==> src/rtl/collision_monitor_pkg.sv <==
// Shared game package.
// Holds the game FSM state encoding and the default coordinate width.
// The collision monitor and its overlap sub-module both import it.
package collision_monitor_pkg;

  // Default width of every coordinate and size on the video grid.
  localparam int COORD_W_DEFAULT = 9;

  // Game FSM states. The collision monitor only counts and confirms while in RUN.
  typedef enum logic [1:0] {
    IDLE = 2'd0,
    RUN  = 2'd1,
    OVER = 2'd2,
    WIN  = 2'd3
  } state_t;

endpackage

==> src/rtl/collision_monitor_box_overlap.sv <==
// box_overlap: purely combinational overlap test between two axis-aligned boxes.
// Boxes are half-open on both axes: [x, x+w) x [y, y+h).
// Ports:
//   a_x, a_y, a_w, a_h : box A, COORD_W+1 bits. The extra bit lets a shrunk or offset box fit.
//   b_x, b_y, b_w, b_h : box B, COORD_W+1 bits.
//   overlap            : 1 when the two boxes share at least one pixel.
// The end coordinates are formed one bit wider than the ports, so the sums cannot wrap.
// A box with zero width or zero height never overlaps.
module box_overlap #(
  parameter int COORD_W = 9
) (
  input  logic [COORD_W:0] a_x,
  input  logic [COORD_W:0] a_y,
  input  logic [COORD_W:0] a_w,
  input  logic [COORD_W:0] a_h,
  input  logic [COORD_W:0] b_x,
  input  logic [COORD_W:0] b_y,
  input  logic [COORD_W:0] b_w,
  input  logic [COORD_W:0] b_h,
  output logic             overlap
);

  logic [COORD_W+1:0] a_x_end, a_y_end, b_x_end, b_y_end;

  assign a_x_end = {1'b0, a_x} + {1'b0, a_w};
  assign a_y_end = {1'b0, a_y} + {1'b0, a_h};
  assign b_x_end = {1'b0, b_x} + {1'b0, b_w};
  assign b_y_end = {1'b0, b_y} + {1'b0, b_h};

  assign overlap = ({1'b0, a_x} < b_x_end) && ({1'b0, b_x} < a_x_end) &&
                   ({1'b0, a_y} < b_y_end) && ({1'b0, b_y} < a_y_end);

endmodule

==> src/rtl/collision_monitor.sv <==
// collision_monitor: frame-synchronous collision monitor for the dino runner.
// On each frame_tick in RUN, it compares a shrunk dino hitbox against N_OBS obstacle boxes.
// A slot must overlap for CONFIRM_FRAMES consecutive ticks before a hit is reported.
// The report stays latched until clear is asserted or the game leaves RUN.
// Ports:
//   clk, reset (async, active-low)
//   state           : game FSM state
//   frame_tick      : one-cycle sampling strobe per frame
//   clear           : synchronous clear of the latch and the counters
//   dino_*          : dino box (top-left origin, y grows downward)
//   obs_*           : packed obstacle boxes; slot i is at [i*COORD_W +: COORD_W]
//   obs_valid       : per-slot live flag
//   overlap_now     : registered raw per-slot overlap from the last tick taken
//   collision       : sticky confirmed collision
//   collision_pulse : one-cycle pulse when collision sets
//   hit_mask        : slots that confirmed on the latching tick
//   hit_index       : lowest set bit of hit_mask
module collision_monitor
  import collision_monitor_pkg::*;
#(
  parameter int COORD_W        = COORD_W_DEFAULT,
  parameter int N_OBS          = 3,
  parameter int CONFIRM_FRAMES = 2,
  parameter int MARGIN         = 1,
  localparam int IDX_W         = (N_OBS > 1) ? $clog2(N_OBS) : 1
) (
  input  logic                     clk,
  input  logic                     reset,
  input  state_t                   state,
  input  logic                     frame_tick,
  input  logic                     clear,
  input  logic [COORD_W-1:0]       dino_x,
  input  logic [COORD_W-1:0]       dino_y,
  input  logic [COORD_W-1:0]       dino_w,
  input  logic [COORD_W-1:0]       dino_h,
  input  logic [N_OBS*COORD_W-1:0] obs_x,
  input  logic [N_OBS*COORD_W-1:0] obs_y,
  input  logic [N_OBS*COORD_W-1:0] obs_w,
  input  logic [N_OBS*COORD_W-1:0] obs_h,
  input  logic [N_OBS-1:0]         obs_valid,
  output logic [N_OBS-1:0]         overlap_now,
  output logic                     collision,
  output logic                     collision_pulse,
  output logic [N_OBS-1:0]         hit_mask,
  output logic [IDX_W-1:0]         hit_index
);

  localparam int CW = $clog2(CONFIRM_FRAMES + 1);
  localparam int BW = COORD_W + 1;
  localparam logic [CW-1:0] CONFIRM_CNT = CW'(CONFIRM_FRAMES);
  localparam logic [BW-1:0] MARGIN_BW   = BW'(MARGIN);
  localparam logic [BW-1:0] MARGIN2_BW  = BW'(2 * MARGIN);

  // Shrunk dino hitbox. The width and height are only meaningful when the box is not empty.
  // Otherwise they may wrap, and hb_empty masks every slot instead.
  logic [BW-1:0] hb_x, hb_y, hb_w, hb_h;
  logic          hb_empty;

  assign hb_empty = ({1'b0, dino_w} <= MARGIN2_BW) || ({1'b0, dino_h} <= MARGIN2_BW);
  assign hb_x     = {1'b0, dino_x} + MARGIN_BW;
  assign hb_y     = {1'b0, dino_y} + MARGIN_BW;
  assign hb_w     = {1'b0, dino_w} - MARGIN2_BW;
  assign hb_h     = {1'b0, dino_h} - MARGIN2_BW;

  logic [N_OBS-1:0] raw_overlap;
  logic [N_OBS-1:0] ov_next;
  logic [N_OBS-1:0] confirm_next;

  logic [N_OBS-1:0] overlap_now_reg;
  logic             collision_reg;
  logic             collision_pulse_reg;
  logic [N_OBS-1:0] hit_mask_reg;
  logic [IDX_W-1:0] hit_index_reg;
  logic [IDX_W-1:0] hit_index_next;

  genvar gi;
  generate
    for (gi = 0; gi < N_OBS; gi++) begin : g_slot
      logic [CW-1:0] cnt_reg;
      logic [CW-1:0] cnt_next;

      box_overlap #(.COORD_W(COORD_W)) u_box_overlap (
        .a_x     (hb_x),
        .a_y     (hb_y),
        .a_w     (hb_w),
        .a_h     (hb_h),
        .b_x     ({1'b0, obs_x[gi*COORD_W +: COORD_W]}),
        .b_y     ({1'b0, obs_y[gi*COORD_W +: COORD_W]}),
        .b_w     ({1'b0, obs_w[gi*COORD_W +: COORD_W]}),
        .b_h     ({1'b0, obs_h[gi*COORD_W +: COORD_W]}),
        .overlap (raw_overlap[gi])
      );

      assign ov_next[gi] = raw_overlap[gi] & obs_valid[gi] & ~hb_empty;

      // The streak counter saturates at CONFIRM_CNT. Any non-overlapping tick restarts the streak.
      assign cnt_next = ov_next[gi]
                        ? ((cnt_reg == CONFIRM_CNT) ? CONFIRM_CNT : cnt_reg + CW'(1))
                        : '0;
      assign confirm_next[gi] = (cnt_next == CONFIRM_CNT);

      // The counter freezes while the latch holds, so it does not keep streaking on a dead game.
      always_ff @(posedge clk or negedge reset) begin
        if (!reset) begin
          cnt_reg <= '0;
        end else if (clear || (state != RUN)) begin
          cnt_reg <= '0;
        end else if (frame_tick && !collision_reg) begin
          cnt_reg <= cnt_next;
        end
      end
    end
  endgenerate

  // hit_index is the lowest confirming slot. Scanning downward lets the lowest index win.
  always_comb begin
    hit_index_next = '0;
    for (int i = N_OBS - 1; i >= 0; i--) begin
      if (confirm_next[i]) hit_index_next = IDX_W'(i);
    end
  end

  always_ff @(posedge clk or negedge reset) begin
    if (!reset) begin
      overlap_now_reg     <= '0;
      collision_reg       <= 1'b0;
      collision_pulse_reg <= 1'b0;
      hit_mask_reg        <= '0;
      hit_index_reg       <= '0;
    end else begin
      collision_pulse_reg <= 1'b0;
      if (clear) begin
        // A tick in the same cycle is discarded, so overlap_now keeps its last value.
        collision_reg <= 1'b0;
        hit_mask_reg  <= '0;
        hit_index_reg <= '0;
      end else if (state != RUN) begin
        collision_reg <= 1'b0;
        hit_mask_reg  <= '0;
        hit_index_reg <= '0;
        if (frame_tick) overlap_now_reg <= '0;
      end else if (frame_tick) begin
        overlap_now_reg <= ov_next;
        if (!collision_reg && (|confirm_next)) begin
          collision_reg       <= 1'b1;
          collision_pulse_reg <= 1'b1;
          hit_mask_reg        <= confirm_next;
          hit_index_reg       <= hit_index_next;
        end
      end
    end
  end

  assign overlap_now     = overlap_now_reg;
  assign collision       = collision_reg;
  assign collision_pulse = collision_pulse_reg;
  assign hit_mask        = hit_mask_reg;
  assign hit_index       = hit_index_reg;

endmodule

==> config.mk <==
export PLATFORM = asap7
export DESIGN_NAME = collision_monitor
export DESIGN_NICKNAME = d
export VERILOG_FILES = /design/src/rtl/collision_monitor_pkg.sv /design/src/rtl/collision_monitor_box_overlap.sv /design/src/rtl/collision_monitor.sv
export SDC_FILE = /design/constraint.sdc
export NUM_CORES = 1
export LEC_CHECK = 0
export BUFFER_PORTS_ARGS = -buffer_cell BUFx2_ASAP7_75t_R
export CAP_MARGIN = 10
export CELL_PAD_IN_SITES_DETAIL_PLACEMENT = 0
export CELL_PAD_IN_SITES_GLOBAL_PLACEMENT = 2
export CORE_ASPECT_RATIO = 0.5
export CORE_MARGIN = 2
export CORE_UTILIZATION = 36
export CORNER = WC
export CTS_CLUSTER_SIZE = 30
export DETAILED_ROUTE_END_ITERATION = 10
export PLACE_DENSITY = 0.91
export SKIP_LAST_GASP = 1
export SLEW_MARGIN = 25
export SYNTH_ARGS = -nofsm -noshare
export SYNTH_HDL_FRONTEND = slang
export SYNTH_SLANG_ARGS = --single-unit
==> constraint.sdc <==
# times in ps, capacitances in fF
create_clock -name clk -period 1200 [get_ports clk]
set_input_delay 180 -clock clk [delete_from_list [all_inputs] [get_ports clk]]
set_output_delay 180 -clock clk [all_outputs]
set_load 1 [all_outputs]
### Yosys cells after proc, flatten, opt, wreduce, memory -nomap -nowiden

Index checks and enable logic that the tools add are counted.

| storage, ports and cells | value |
|---|---|
| register bits after elaboration | 16 |
| input port bits | 153 |
| output and inout bits | 10 |
| word-level logic and storage cells | 106 |

| cells by class | value |
|---|---|
| add/sub/neg operators | 15 |
| $lt $le $gt $ge | 14 |
| eq/ne operators | 7 |
| muxes and demuxes | 34 |
| bitwise gates (word level) | 8 |
| reductions and logical operators | 20 |

Operator list:

| kind | number |
|---|---|
| 10-bit by 11-bit < comparator with 1-bit output | 6 |
| 9-bit by 11-bit < comparator with 1-bit output | 6 |
| 9-bit by 9-bit adder with 10-bit output | 6 |
| 2-bit 2-to-1 mux | 19 |
| 10-bit by 10-bit adder with 11-bit output | 2 |
| 3-bit 2-to-1 mux | 7 |
| 9-bit by 1-bit adder with 10-bit output (second input constant) | 2 |
| 9-bit by 2-bit subtractor with 10-bit output (second input constant) | 2 |
| 9-bit by 2-bit <= comparator with 1-bit output (second input constant) | 2 |
| 2-bit equality test (second input constant) | 6 |
| 1-bit logical AND | 11 |
| 1-bit 2-to-1 mux | 8 |
| 2-bit by 1-bit adder with 2-bit output (second input constant) | 3 |
| 1-bit AND | 6 |
| 3-bit nonzero test | 2 |
| 2-bit AND reduction | 2 |
| 3-bit OR reduction | 1 |
| 1-bit logical OR | 2 |
| 2-bit by 1-bit != test with 1-bit output (second input constant) | 1 |
| 1-bit inverter | 2 |
| 2-bit nonzero test | 1 |
| 1-bit zero test | 1 |

### Logic depth before layout (Yosys ltp)

Gate-level depths: netlist (run 1).

| logic depth | value |
|---|---|
| word-level depth | 17 |
| mapped depth | 20 |

### Cells and area by module

A second synthesis (run 1) with hierarchy kept.

| unflattened totals | value |
|---|---|
| cells, all modules | 1421 |
| area, all modules | 170.134 µm² |

By module, submodules not included:

| module | instances | cells an instance | area each (µm²) | sequential area each (µm²) |
|---|---|---|---|---|
| box_overlap | 3 | 419 | 49.645 | 0.000 |
| collision_monitor | 1 | 164 | 21.199 | 6.065 |

### Worst setup path after synthesis (run 1)

Ideal clock, no wire load.

| path | value |
|---|---|
| path kind | input to register |
| start | input dino_x[1] |
| end | register hit_index_reg[1] (netlist: hit_index[1]) |
| setup time | 10.9 ps |
| arrival time | 1040.5 ps |
| required time | 1189.1 ps |
| path slack | 148.6 ps |
| cell stages on the path | 19 |
| cell sequence | BUFx3 BUFx2 XOR2x2 FAx1 OR2x2 OA31x2 OA211x2 MAJx2 MAJx2 AO21x1 AO222x2 AO31x2 AO211x2 OR4x1 OA211x2 BUFx6f AND2x4 AO32x1 BUFx3 |

| on the way | value |
|---|---|
| word-level cells in the longest chain between the ends | 17 |
| elaborated cells on any way between the ends | 40 |
| classes of those cells | add/sub (2); order compare (6); eq/ne (3); mux (10); bitwise (6); reduce/logical (13) |

RTL lines:

| element | RTL line | text |
|---|---|---|
| start, declared | collision_monitor.sv:32 | `input logic [COORD_W-1:0] dino_x,` |
| 9-bit by 1-bit adder with 10-bit output (*) | collision_monitor.sv:60 | `assign hb_x = {1'b0, dino_x} + MARGIN_BW;` |
| 10-bit by 10-bit adder with 11-bit output | collision_monitor_box_overlap.sv:25 | `assign a_x_end = {1'b0, a_x} + {1'b0, a_w};` |
| 9-bit by 11-bit < comparator with 1-bit output | collision_monitor_box_overlap.sv:30 | `assign overlap = ({1'b0, a_x} < b_x_end) && ({1'b0, b_x} < a_x_end) &&` |
| 1-bit logical AND (2 in series) | collision_monitor_box_overlap.sv:30 |  |
| 1-bit logical AND | collision_monitor_box_overlap.sv:31 | `({1'b0, a_y} < b_y_end) && ({1'b0, b_y} < a_y_end);` |
| 1-bit AND (2 in series) | collision_monitor.sv:94 | `assign ov_next[gi] = raw_overlap[gi] & obs_valid[gi] & ~hb_empty;` |
| 2-bit 2-to-1 mux | collision_monitor.sv:98 | `? ((cnt_reg == CONFIRM_CNT) ? CONFIRM_CNT : cnt_reg + CW'(1))` |
| 2-bit equality test | collision_monitor.sv:100 | `assign confirm_next[gi] = (cnt_next == CONFIRM_CNT);` |
| 2-bit 2-to-1 mux (3 in series) | collision_monitor.sv:119 | `if (confirm_next[i]) hit_index_next = IDX_W'(i);` |
| 2-bit 2-to-1 mux | collision_monitor.sv:144 | `if (!collision_reg && (\|confirm_next)) begin` |
| 2-bit 2-to-1 mux | collision_monitor.sv:142 | `end else if (frame_tick) begin` |
| 2-bit 2-to-1 mux | collision_monitor.sv:137 | `end else if (state != RUN) begin` |
| 2-bit 2-to-1 mux | collision_monitor.sv:132 | `if (clear) begin` |
| end signal, assigned | collision_monitor.sv:148 | `hit_index_reg <= hit_index_next;` |
| end, declared | collision_monitor.sv:73 | `logic [IDX_W-1:0] hit_index_reg;` |

Every way passes the cells marked *; elsewhere a longest branch is shown, timed or not. The select of a mux whose other input is x is not followed.
A chain may end at the register's enable or synchronous reset.

### Final worst setup path (run 1)

| path | value |
|---|---|
| start | input dino_x[0] |
| end | register hit_mask_reg[0] (netlist: hit_mask[0]) |

| on the way | value |
|---|---|
| word-level cells in the longest chain between the ends | 14 |
| elaborated cells on any way between the ends | 37 |
| classes of those cells | add/sub (2); order compare (6); eq/ne (3); mux (7); bitwise (6); reduce/logical (13) |

RTL lines:

| element | RTL line | text |
|---|---|---|
| 9-bit by 1-bit adder with 10-bit output (*) | collision_monitor.sv:60 |  |
| 10-bit by 10-bit adder with 11-bit output | collision_monitor_box_overlap.sv:25 |  |
| 9-bit by 11-bit < comparator with 1-bit output | collision_monitor_box_overlap.sv:30 |  |
| 1-bit logical AND (2 in series) | collision_monitor_box_overlap.sv:30 |  |
| 1-bit logical AND | collision_monitor_box_overlap.sv:31 |  |
| 1-bit AND (2 in series) | collision_monitor.sv:94 |  |
| 2-bit 2-to-1 mux | collision_monitor.sv:98 |  |
| 2-bit equality test | collision_monitor.sv:100 |  |
| 3-bit OR reduction / 3-bit 2-to-1 mux (equally long branches) | collision_monitor.sv:144 |  |
| 1-bit logical AND / 3-bit 2-to-1 mux (equally long branches) | collision_monitor.sv:144, collision_monitor.sv:142 |  |
| 3-bit nonzero test (no source line) / 3-bit 2-to-1 mux (equally long branches) | n/a |  |
| 2-bit AND reduction (no source line) / 3-bit 2-to-1 mux (equally long branches) | n/a |  |
| end signal, assigned | collision_monitor.sv:147 | `hit_mask_reg <= confirm_next;` |
| end, declared | collision_monitor.sv:72 | `logic [N_OBS-1:0] hit_mask_reg;` |

Marks and branches as above.

==> flow_summary.json, run 1 <==
{
  "outcome": "finished, final reports clean",
  "cts_hold_buf": 0,
  "cp_num_buf_inv": 2,
  "placementRows": 41,
  "layout_commonest_cell": "BUFx2",
  "cts-root-buf": "BUFx8",
  "finalSetupViolCount": 0,
  "netlist_instances": 765,
  "wl_um": 2430,
  "tritoncts": "built",
  "drive_above_1_share": 0.593,
  "path_max_fanout": 16,
  "final_cell_mix": "BUFx2, XNOR2x2, MAJx2",
  "ir_drop_mv": 0.509,
  "hold_viol": 0,
  "netlist_area_um2": 94.0,
  "critical_path_class": "input port to flop",
  "fin_skew_ps": 2.29,
  "startpoint_type": "input port",
  "slew_viol_final": 0,
  "synthArstFlopShare": 1.00,
  "start_util": 0.372,
  "power_mw": 0.137,
  "ys_ff_latch": 16,
  "synth_area_leaders": "XNOR2x2, MAJx2, XOR2x2, DFFASRHQNx1, FAx1",
  "cap_viol_max_count": 0,
  "gp_congestion": 0.581,
  "ios": 163,
  "fillers": 1355,
  "rsz0062_at_grt": "false",
  "dr_total_vias": 7932,
  "slew_headroom": 0.486,
  "min-delay-start": "overlap_now[2]",
  "fin_crit_ps": 1011,
  "wl_per_cell_um": 2.41,
  "cts_buffers": 3,
  "path_clk_slew_ps": 20,
  "wl_m4_um": 197,
  "synth-main-ff-cell": "DFFASRHQNx1",
  "ys_seq_area_frac": 0.0646,
  "cts-resized-gates": 0,
  "yosysTopAreaCell": "XNOR2x2",
  "area_growth_pct": 14.9,
  "core-area_um2": 252,
  "slowest_stage": "FAx1",
  "grt_pass1_wl_um": 3730,
  "critPathArrivalTime_ps": 1065,
  "drcViolationCount": 0,
  "worst-slew-pin-transition_ps": 164,
  "min_period_over_period": 0.843,
  "timing.rr.start": "collision",
  "cts_setup_buffers": 0,
  "largest_reg_flops": 6,
  "io_buffers": 162,
  "drt-vias-per-instance": 7.85,
  "register_area_um2": 6.07,
  "htreeDepth": 1,
  "critPathLaunch": "dino_x[0]",
  "clock_latency_ps": 62,
  "grtUsageTotal": 0.0668,
  "path_cells": "BUFx2 -> INVx1 -> AND2x2 -> FAx1 -> OR2x2 -> OA31x2 -> OA211x2 -> MAJx2 -> MAJx2 -> AO21x1 -> AO222x2 -> AO31x2 -> AO211x2 -> OR4x1 -> OA211x2 -> AND2x4 -> AO32x1",
  "ant_nets": 0,
  "fmax_mhz": 989,
  "overflow": 0,
  "first_pass_iters": 4,
  "p_per_area_nw_per_um2": 1260,
  "wl_m3_um": 1070,
  "netlist.area_leader.share": 0.152,
  "grt_max_degree": 18,
  "critPathCaptureType": "flop",
  "final_nets": 1103,
  "critPathTopFamily": "compound AO/OA/AOI/OAI gates",
  "power_leakage_nw": 1070,
  "cts_max_path_buffers": 2,
  "multiInputGateArea_um2": 83.2,
  "dieArea_um2": 414,
  "drt-m2-wl_um": 938,
  "yosys_warnings": 1,
  "die_y_um": 15.4,
  "antenna_cells": 0,
  "syn_avg_cell_area_um2": 0.123,
  "hpwl_um": 2140,
  "crit_required_ps": 1254,
  "hold_path.class": "flop to flop",
  "drt-initial-drc-count": 191,
  "clkSinkCount": 16,
  "grt_pass1_vias": 7287,
  "dieWidth_um": 26.8,
  "ys_types": 44,
  "critPathMaxStageDelay_ps": 104,
  "setup_tns_ps": 0
}
layout make-up:
type	instances	share of cell area
clock buffers	4	0.00648
inverters	70	0.0285
multi-input cells	660	0.771
flip-flops and latches	16	0.0562
well taps	82	0.0221
tie cells	16	0.00648
repair buffers	162	0.109
worst register-to-register path, delay by kind of cell (launching register included):
family	cells	stage delay [ps]
AND/OR/NAND/NOR	3	161
flip-flops	1	121
AO/OA/AOI/OAI	2	101
through the flow:
stage                util  hold slack [ps]  setup WS [ps]  std cells  instance area (um^2)
global route        0.428             89.8            169       1010                   108
detailed placement  0.425             86.5            132       1006                   107
global placement    0.425             83.4            147       1006                   107
floorplan               -             79.0            149        780                  94.6
finish              0.428             85.9            189       1010                   108
CTS                 0.428             86.6            198       1010                   108
synthesized netlist by cell type, types with 18 or more instances:
master and count:
FAx1 21, XNOR2x2 89, AO21x1 41, OA21x2 37, XOR2x2 44, AND2x2 41
NAND2x1 31, OR2x2 37, OAI21x1 18, INVx1 69, OA211x2 25, MAJx2 70
NOR2x1 25, OR3x1 22
cells by family (layout without fill, tap and decap cells):
logic type                 count (synthesis)  after routing  share of synthesized area
AOI/OAI and AO/OA                        231            231                      0.313
and+or+nand+nor                          204            204                      0.201
xor gates and xnor gates                 134            134                      0.229
adders and majority gates                 91             91                      0.143
buffers and inverters                     88            236                     0.0490
DFF                                       16             16                     0.0646
other                                      1             16                   0.000466
worst paths after layout:
kind | endpoint | slack, ps | cells past startpoint
setup / recovery | hit_mask[0] | 189 | 17
hold / removal | overlap_now[2] | 86 | 1
setup reg to reg | hit_mask[0] | 790 | 5
hold reg to reg | overlap_now[2] | 86 | 1
max in group asynchronous | overlap_now[1] | 1043 | 1
min in group asynchronous | g_slot[1].cnt_reg[0] | 129 | 1
metal layers:
layer	vias to the layer above	GRT usage	part of all wire
M1	3036	-	-
M2	4313	0.148	0.39
M3	448	0.124	0.44
M4	135	0.0168	0.081
M5	0	0.0385	0.092
M6	0	0	0
M7	-	0	0
report_power, final:
group	total, mW	leakage (nW)	switching, mW	internal (mW)
Sequential	0.00753	29.4	0.000156	0.00735
Combinational	0.116	1030	0.0515	0.0635
Clock	0.0129	13.2	0.00409	0.00881
Total	0.137	1070	0.0558	0.0797
Note: power is estimated with default switching activity, not from simulation.
==> run 2: changes to the inputs <==
==> constraint.sdc (replaced) <==
# times in ps, capacitances in fF
create_clock -name clk -period 1000 [get_ports clk]
set_input_delay 150 -clock clk [delete_from_list [all_inputs] [get_ports clk]]
set_output_delay 150 -clock clk [all_outputs]
set_load 1 [all_outputs]
==> flow_summary.json, run 2 (synthesis gave the netlist of run 1 again) <==
{
  "critPathTopFamily": "compound AO/OA/AOI/OAI gates",
  "register_area_um2": 6.07,
  "critPathArrivalTime_ps": 971,
  "grt_max_degree": 17,
  "hold_path.class": "flop to flop",
  "tritoncts": "built",
  "post-route-util": 0.433,
  "setup_tns_ps": 0,
  "dieWidth_um": 26.8,
  "multiInputGateArea_um2": 83.2,
  "wl_per_cell_um": 2.37,
  "ant_nets": 0,
  "hold_viol": 0,
  "core-area_um2": 252,
  "layout_commonest_cell": "BUFx2",
  "fmax_mhz": 1090,
  "p_per_area_nw_per_um2": 1510,
  "area_growth_pct": 16.2,
  "drive_above_1_share": 0.601,
  "timing.rr.start": "collision",
  "rsz0062_at_grt": "false",
  "critPathLaunch": "dino_x[0]",
  "htreeDepth": 1,
  "grt_pass1_wl_um": 3740,
  "drt-initial-drc-count": 157,
  "slowest_stage": "FAx1",
  "cp.depth": 16,
  "overflow": 0,
  "largest_reg_flops": 6,
  "drcViolationCount": 0,
  "cts_max_path_buffers": 2,
  "power_leakage_nw": 1090,
  "finalSetupViolCount": 0,
  "grtUsageTotal": 0.0675,
  "crit_end": "hit_index[1]",
  "critPathMaxStageDelay_ps": 97,
  "cts-root-buf": "BUFx8",
  "outcome": "finished, final reports clean",
  "cts_setup_buffers": 0,
  "cts_buffers": 3,
  "slew_headroom": 0.547,
  "path_max_fanout": 8,
  "clkSinkCount": 16,
  "reg2reg_depth": 5,
  "critPathCaptureType": "flop",
  "cts-resized-gates": 0,
  "ios": 163,
  "fillers": 1371,
  "dr_total_vias": 7852,
  "path_cells": "BUFx2 -> XOR2x2 -> FAx1 -> OR2x2 -> OA31x2 -> OA211x2 -> MAJx2 -> MAJx2 -> AO21x1 -> AO222x2 -> AO31x2 -> AO211x2 -> OR4x1 -> OA211x2 -> AND2x4 -> AO32x1",
  "antenna_cells": 0,
  "worst-slew-pin-transition_ps": 145,
  "die_y_um": 15.4,
  "clock_latency_ps": 61,
  "slew_viol_final": 0,
  "drt-vias-per-instance": 7.65,
  "cap_viol_max_count": 0,
  "min_period_over_period": 0.917,
  "first_pass_iters": 4,
  "dieArea_um2": 414,
  "regToRegEndpoint": "hit_index[1]",
  "fin_crit_ps": 917,
  "placementRows": 41,
  "path_clk_slew_ps": 19,
  "startpoint_type": "input port",
  "io_buffers": 162,
  "start_util": 0.372,
  "final_cell_mix": "BUFx2, XNOR2x2, MAJx2",
  "grt_pass1_vias": 7339,
  "gp_congestion": 0.581,
  "critical_path_class": "input port to flop",
  "cts_hold_buf": 0,
  "fin_skew_ps": 1.84,
  "final_nets": 1119,
  "crit_required_ps": 1053,
  "r2r_setup_slack_ps": 592,
  "cp_num_buf_inv": 1,
  "ir_drop_mv": 0.562,
  "wl_um": 2430,
  "hpwl_um": 2180
}
[run 2: cell count changes in the layout (fill, tap and decap cells not counted), sizes merged]
cell  change
BUF      +16
[run 2: cell type report]
type | count | area share
clock buffers | 4 | 0.00641
well taps | 82 | 0.0219
inverters | 70 | 0.0283
repair buffers | 178 | 0.119
tie cells | 16 | 0.00641
multi-input cells | 660 | 0.763
flip-flops and latches | 16 | 0.0556
[run 2: how the worst min path moves through the flow]
stage,start,endpoint,slack (ps),depth (start not counted)
6_report,overlap_now[2],overlap_now[2],86,1
5_1_grt,overlap_now[2],overlap_now[2],89,1
4_1_cts,overlap_now[2],overlap_now[2],86,1
3_5_place_dp,overlap_now[2],overlap_now[2],86,1
3_3_place_gp,overlap_now[2],overlap_now[2],87,1
2_1_floorplan,overlap_now[2],overlap_now[2],79,1
[run 2: stage by stage]
step	area, um^2	hold WS [ps]	setup WS, ps	total power [mW]	instances
floorplan	94.7	79.0	2.22	0.123	780
global placement	108	86.8	21.7	0.149	1022
detailed placement	108	86.3	16.3	0.149	1022
CTS	109	86.5	81.4	0.165	1026
global route	109	89.3	58.9	0.172	1026
finish	109	86.4	82.6	0.165	1026
[run 2: worst reg2reg max path: cells and delay by family, from the launching register on]
| kind | cells | stage delay (ps) |
|---|---|---|
| simple gates | 3 | 160 |
| flops | 1 | 118 |
| compound gates | 2 | 101 |
[run 2: power by group]
part	internal [mW]	switching (mW)	leakage [nW]
clock	0.0106	0.00472	13.2
combinational	0.0775	0.0618	1050
sequential	0.00882	0.000188	29.4
total	0.0969	0.0667	1090
[run 2: layer usage]
| layer | global-route usage | vias to the layer above | wire (um) | share of wire |
|---|---|---|---|---|
| M5 | 0.0401 | 2 | 240 | 0.099 |
| M2 | 0.146 | 4268 | 929 | 0.38 |
| M1 | - | 3070 | - | - |
| M4 | 0.0192 | 133 | 185 | 0.076 |
| M7 | 0 | - | 0 | 0 |
| M6 | 0 | 0 | 0 | 0 |
| M3 | 0.126 | 379 | 1070 | 0.44 |
==> run 3: changes to the inputs <==
--- a/config.mk
+++ b/config.mk
@@ -15,7 +15,9 @@
 export CORNER = WC
 export CTS_CLUSTER_SIZE = 30
 export DETAILED_ROUTE_END_ITERATION = 10
+export HOLD_SLACK_MARGIN = 5.0
 export PLACE_DENSITY = 0.91
+export RECOVER_POWER = 100
 export SKIP_LAST_GASP = 1
 export SLEW_MARGIN = 25
 export SYNTH_ARGS = -nofsm -noshare
==> flow_summary.json, run 3 (synthesis gave the netlist of run 1 again) <==
{
  "outcome": "finished, final reports clean",
  "hpwl_um": 2180,
  "wl_per_cell_um": 2.36,
  "power_leakage_nw": 1090,
  "final_cell_mix": "BUFx2, XNOR2x2, MAJx2",
  "grt_pass1_vias": 7339,
  "clkSinkCount": 16,
  "finalSetupViolCount": 0,
  "die_y_um": 15.4,
  "path_cells": "BUFx2 -> XOR2x2 -> FAx1 -> OR2x2 -> OA31x2 -> OA211x2 -> MAJx2 -> MAJx2 -> AO21x1 -> AO222x2 -> AO31x2 -> AO211x2 -> OR4x1 -> OA211x2 -> AND2x2 -> AO32x1",
  "multiInputGateArea_um2": 83.2,
  "core-area_um2": 252,
  "htreeDepth": 1,
  "cts_buffers": 3,
  "start_util": 0.372,
  "ant_nets": 0,
  "placementRows": 41,
  "io_buffers": 162,
  "ir_drop_mv": 0.560,
  "ios": 163,
  "final_area_um2": 109,
  "grtUsageTotal": 0.0675,
  "path_clk_slew_ps": 19,
  "cts_hold_buf": 0,
  "final_nets": 1119,
  "startpoint_type": "input port",
  "dieWidth_um": 26.8,
  "fmax_mhz": 1080,
  "drt-initial-drc-count": 159,
  "grt_max_degree": 17,
  "setup_tns_ps": 0,
  "min_period_over_period": 0.922,
  "clock_latency_ps": 61,
  "slowest_stage": "FAx1",
  "worst-slew-pin-transition_ps": 145,
  "p_per_area_nw_per_um2": 1510,
  "dr_total_vias": 7841,
  "fin_cells": 1026,
  "cts-root-buf": "BUFx8",
  "antenna_cells": 0,
  "critPathCaptureType": "flop",
  "area_growth_pct": 16.1,
  "dpl_cell_area_um2": 108,
  "first_pass_iters": 4,
  "drt-vias-per-instance": 7.64,
  "hold_viol": 0,
  "rsz0062_at_grt": "false",
  "slew_viol_final": 0,
  "fin_skew_ps": 1.75,
  "cts_max_path_buffers": 2,
  "gp_congestion": 0.581,
  "hold_path.class": "flop to flop",
  "tritoncts": "built",
  "grt_pass1_wl_um": 3740,
  "cap_viol_max_count": 0,
  "overflow": 0,
  "drive_above_1_share": 0.601,
  "critPathArrivalTime_ps": 975,
  "critical_path_class": "input port to flop",
  "drt-m2-wl_um": 927,
  "largest_reg_flops": 6,
  "crit_required_ps": 1053,
  "wl_m3_um": 1070,
  "critPathMaxStageDelay_ps": 97,
  "fin_crit_ps": 922,
  "wl_m4_um": 186,
  "fillers": 1371,
  "whs_ps": 86.4,
  "drcViolationCount": 0,
  "dieArea_um2": 414,
  "cts_setup_buffers": 0,
  "layout_commonest_cell": "BUFx2",
  "register_area_um2": 6.07,
  "placedCellCount": 1022,
  "slew_headroom": 0.547,
  "wl_um": 2430,
  "path_max_fanout": 8,
  "cts-resized-gates": 0
}
## run 3: stage by stage
step / setup WS [ps] / util / power, mW
6_report: 78.3 / 0.432 / 0.165
2_1_floorplan: 2.22 / - / 0.123
5_1_grt: 55.0 / 0.432 / 0.172
3_3_place_gp: 21.7 / 0.430 / 0.149
3_5_place_dp: 16.3 / 0.430 / 0.149
4_1_cts: 81.4 / 0.433 / 0.165
## run 3: where the power goes
part           total [mW]  internal (mW)  switching [mW]
clock              0.0153         0.0106         0.00470
combinational       0.140         0.0775          0.0618
sequential        0.00904        0.00882        0.000188
## run 3: path summary, 6_finish.rpt
path / from / end / slack (ps) / depth (start not counted)
max reg2reg: collision / hit_index[1] / 587 / 5
max: dino_x[0] / hit_index[1] / 78 / 16
min in group asynchronous: reset / g_slot[2].cnt_reg[1] / 99 / 1
max in group asynchronous: reset / overlap_now[0] / 875 / 1
min reg2reg: overlap_now[2] / overlap_now[2] / 86 / 1
min: overlap_now[2] / overlap_now[2] / 86 / 1
## run 3: area by class of cell
cell class | count | share of cell area
timing repair buffer | 178 | 0.119
tie | 16 | 0.00641
sequential | 16 | 0.0556
multi-input combinational | 660 | 0.762
tap | 82 | 0.0219
inverter | 70 | 0.0283
clock buffer | 4 | 0.00641
## run 3: critical path, delay by kind of cell
family          cells  cell delay, ps
buf+inv             1              39
compound gates      8             386
simple gates        3             150
xor+xnor            1              66
fa+ha+maj           3             182
## run 3: metal layers
layer,vias up,GRT usage,part of all wire
M2,4255,0.146,0.38
M6,0,0,0
M3,381,0.126,0.44
M4,133,0.0192,0.077
M1,3070,-,-
M7,-,0,0
M5,2,0.0401,0.099
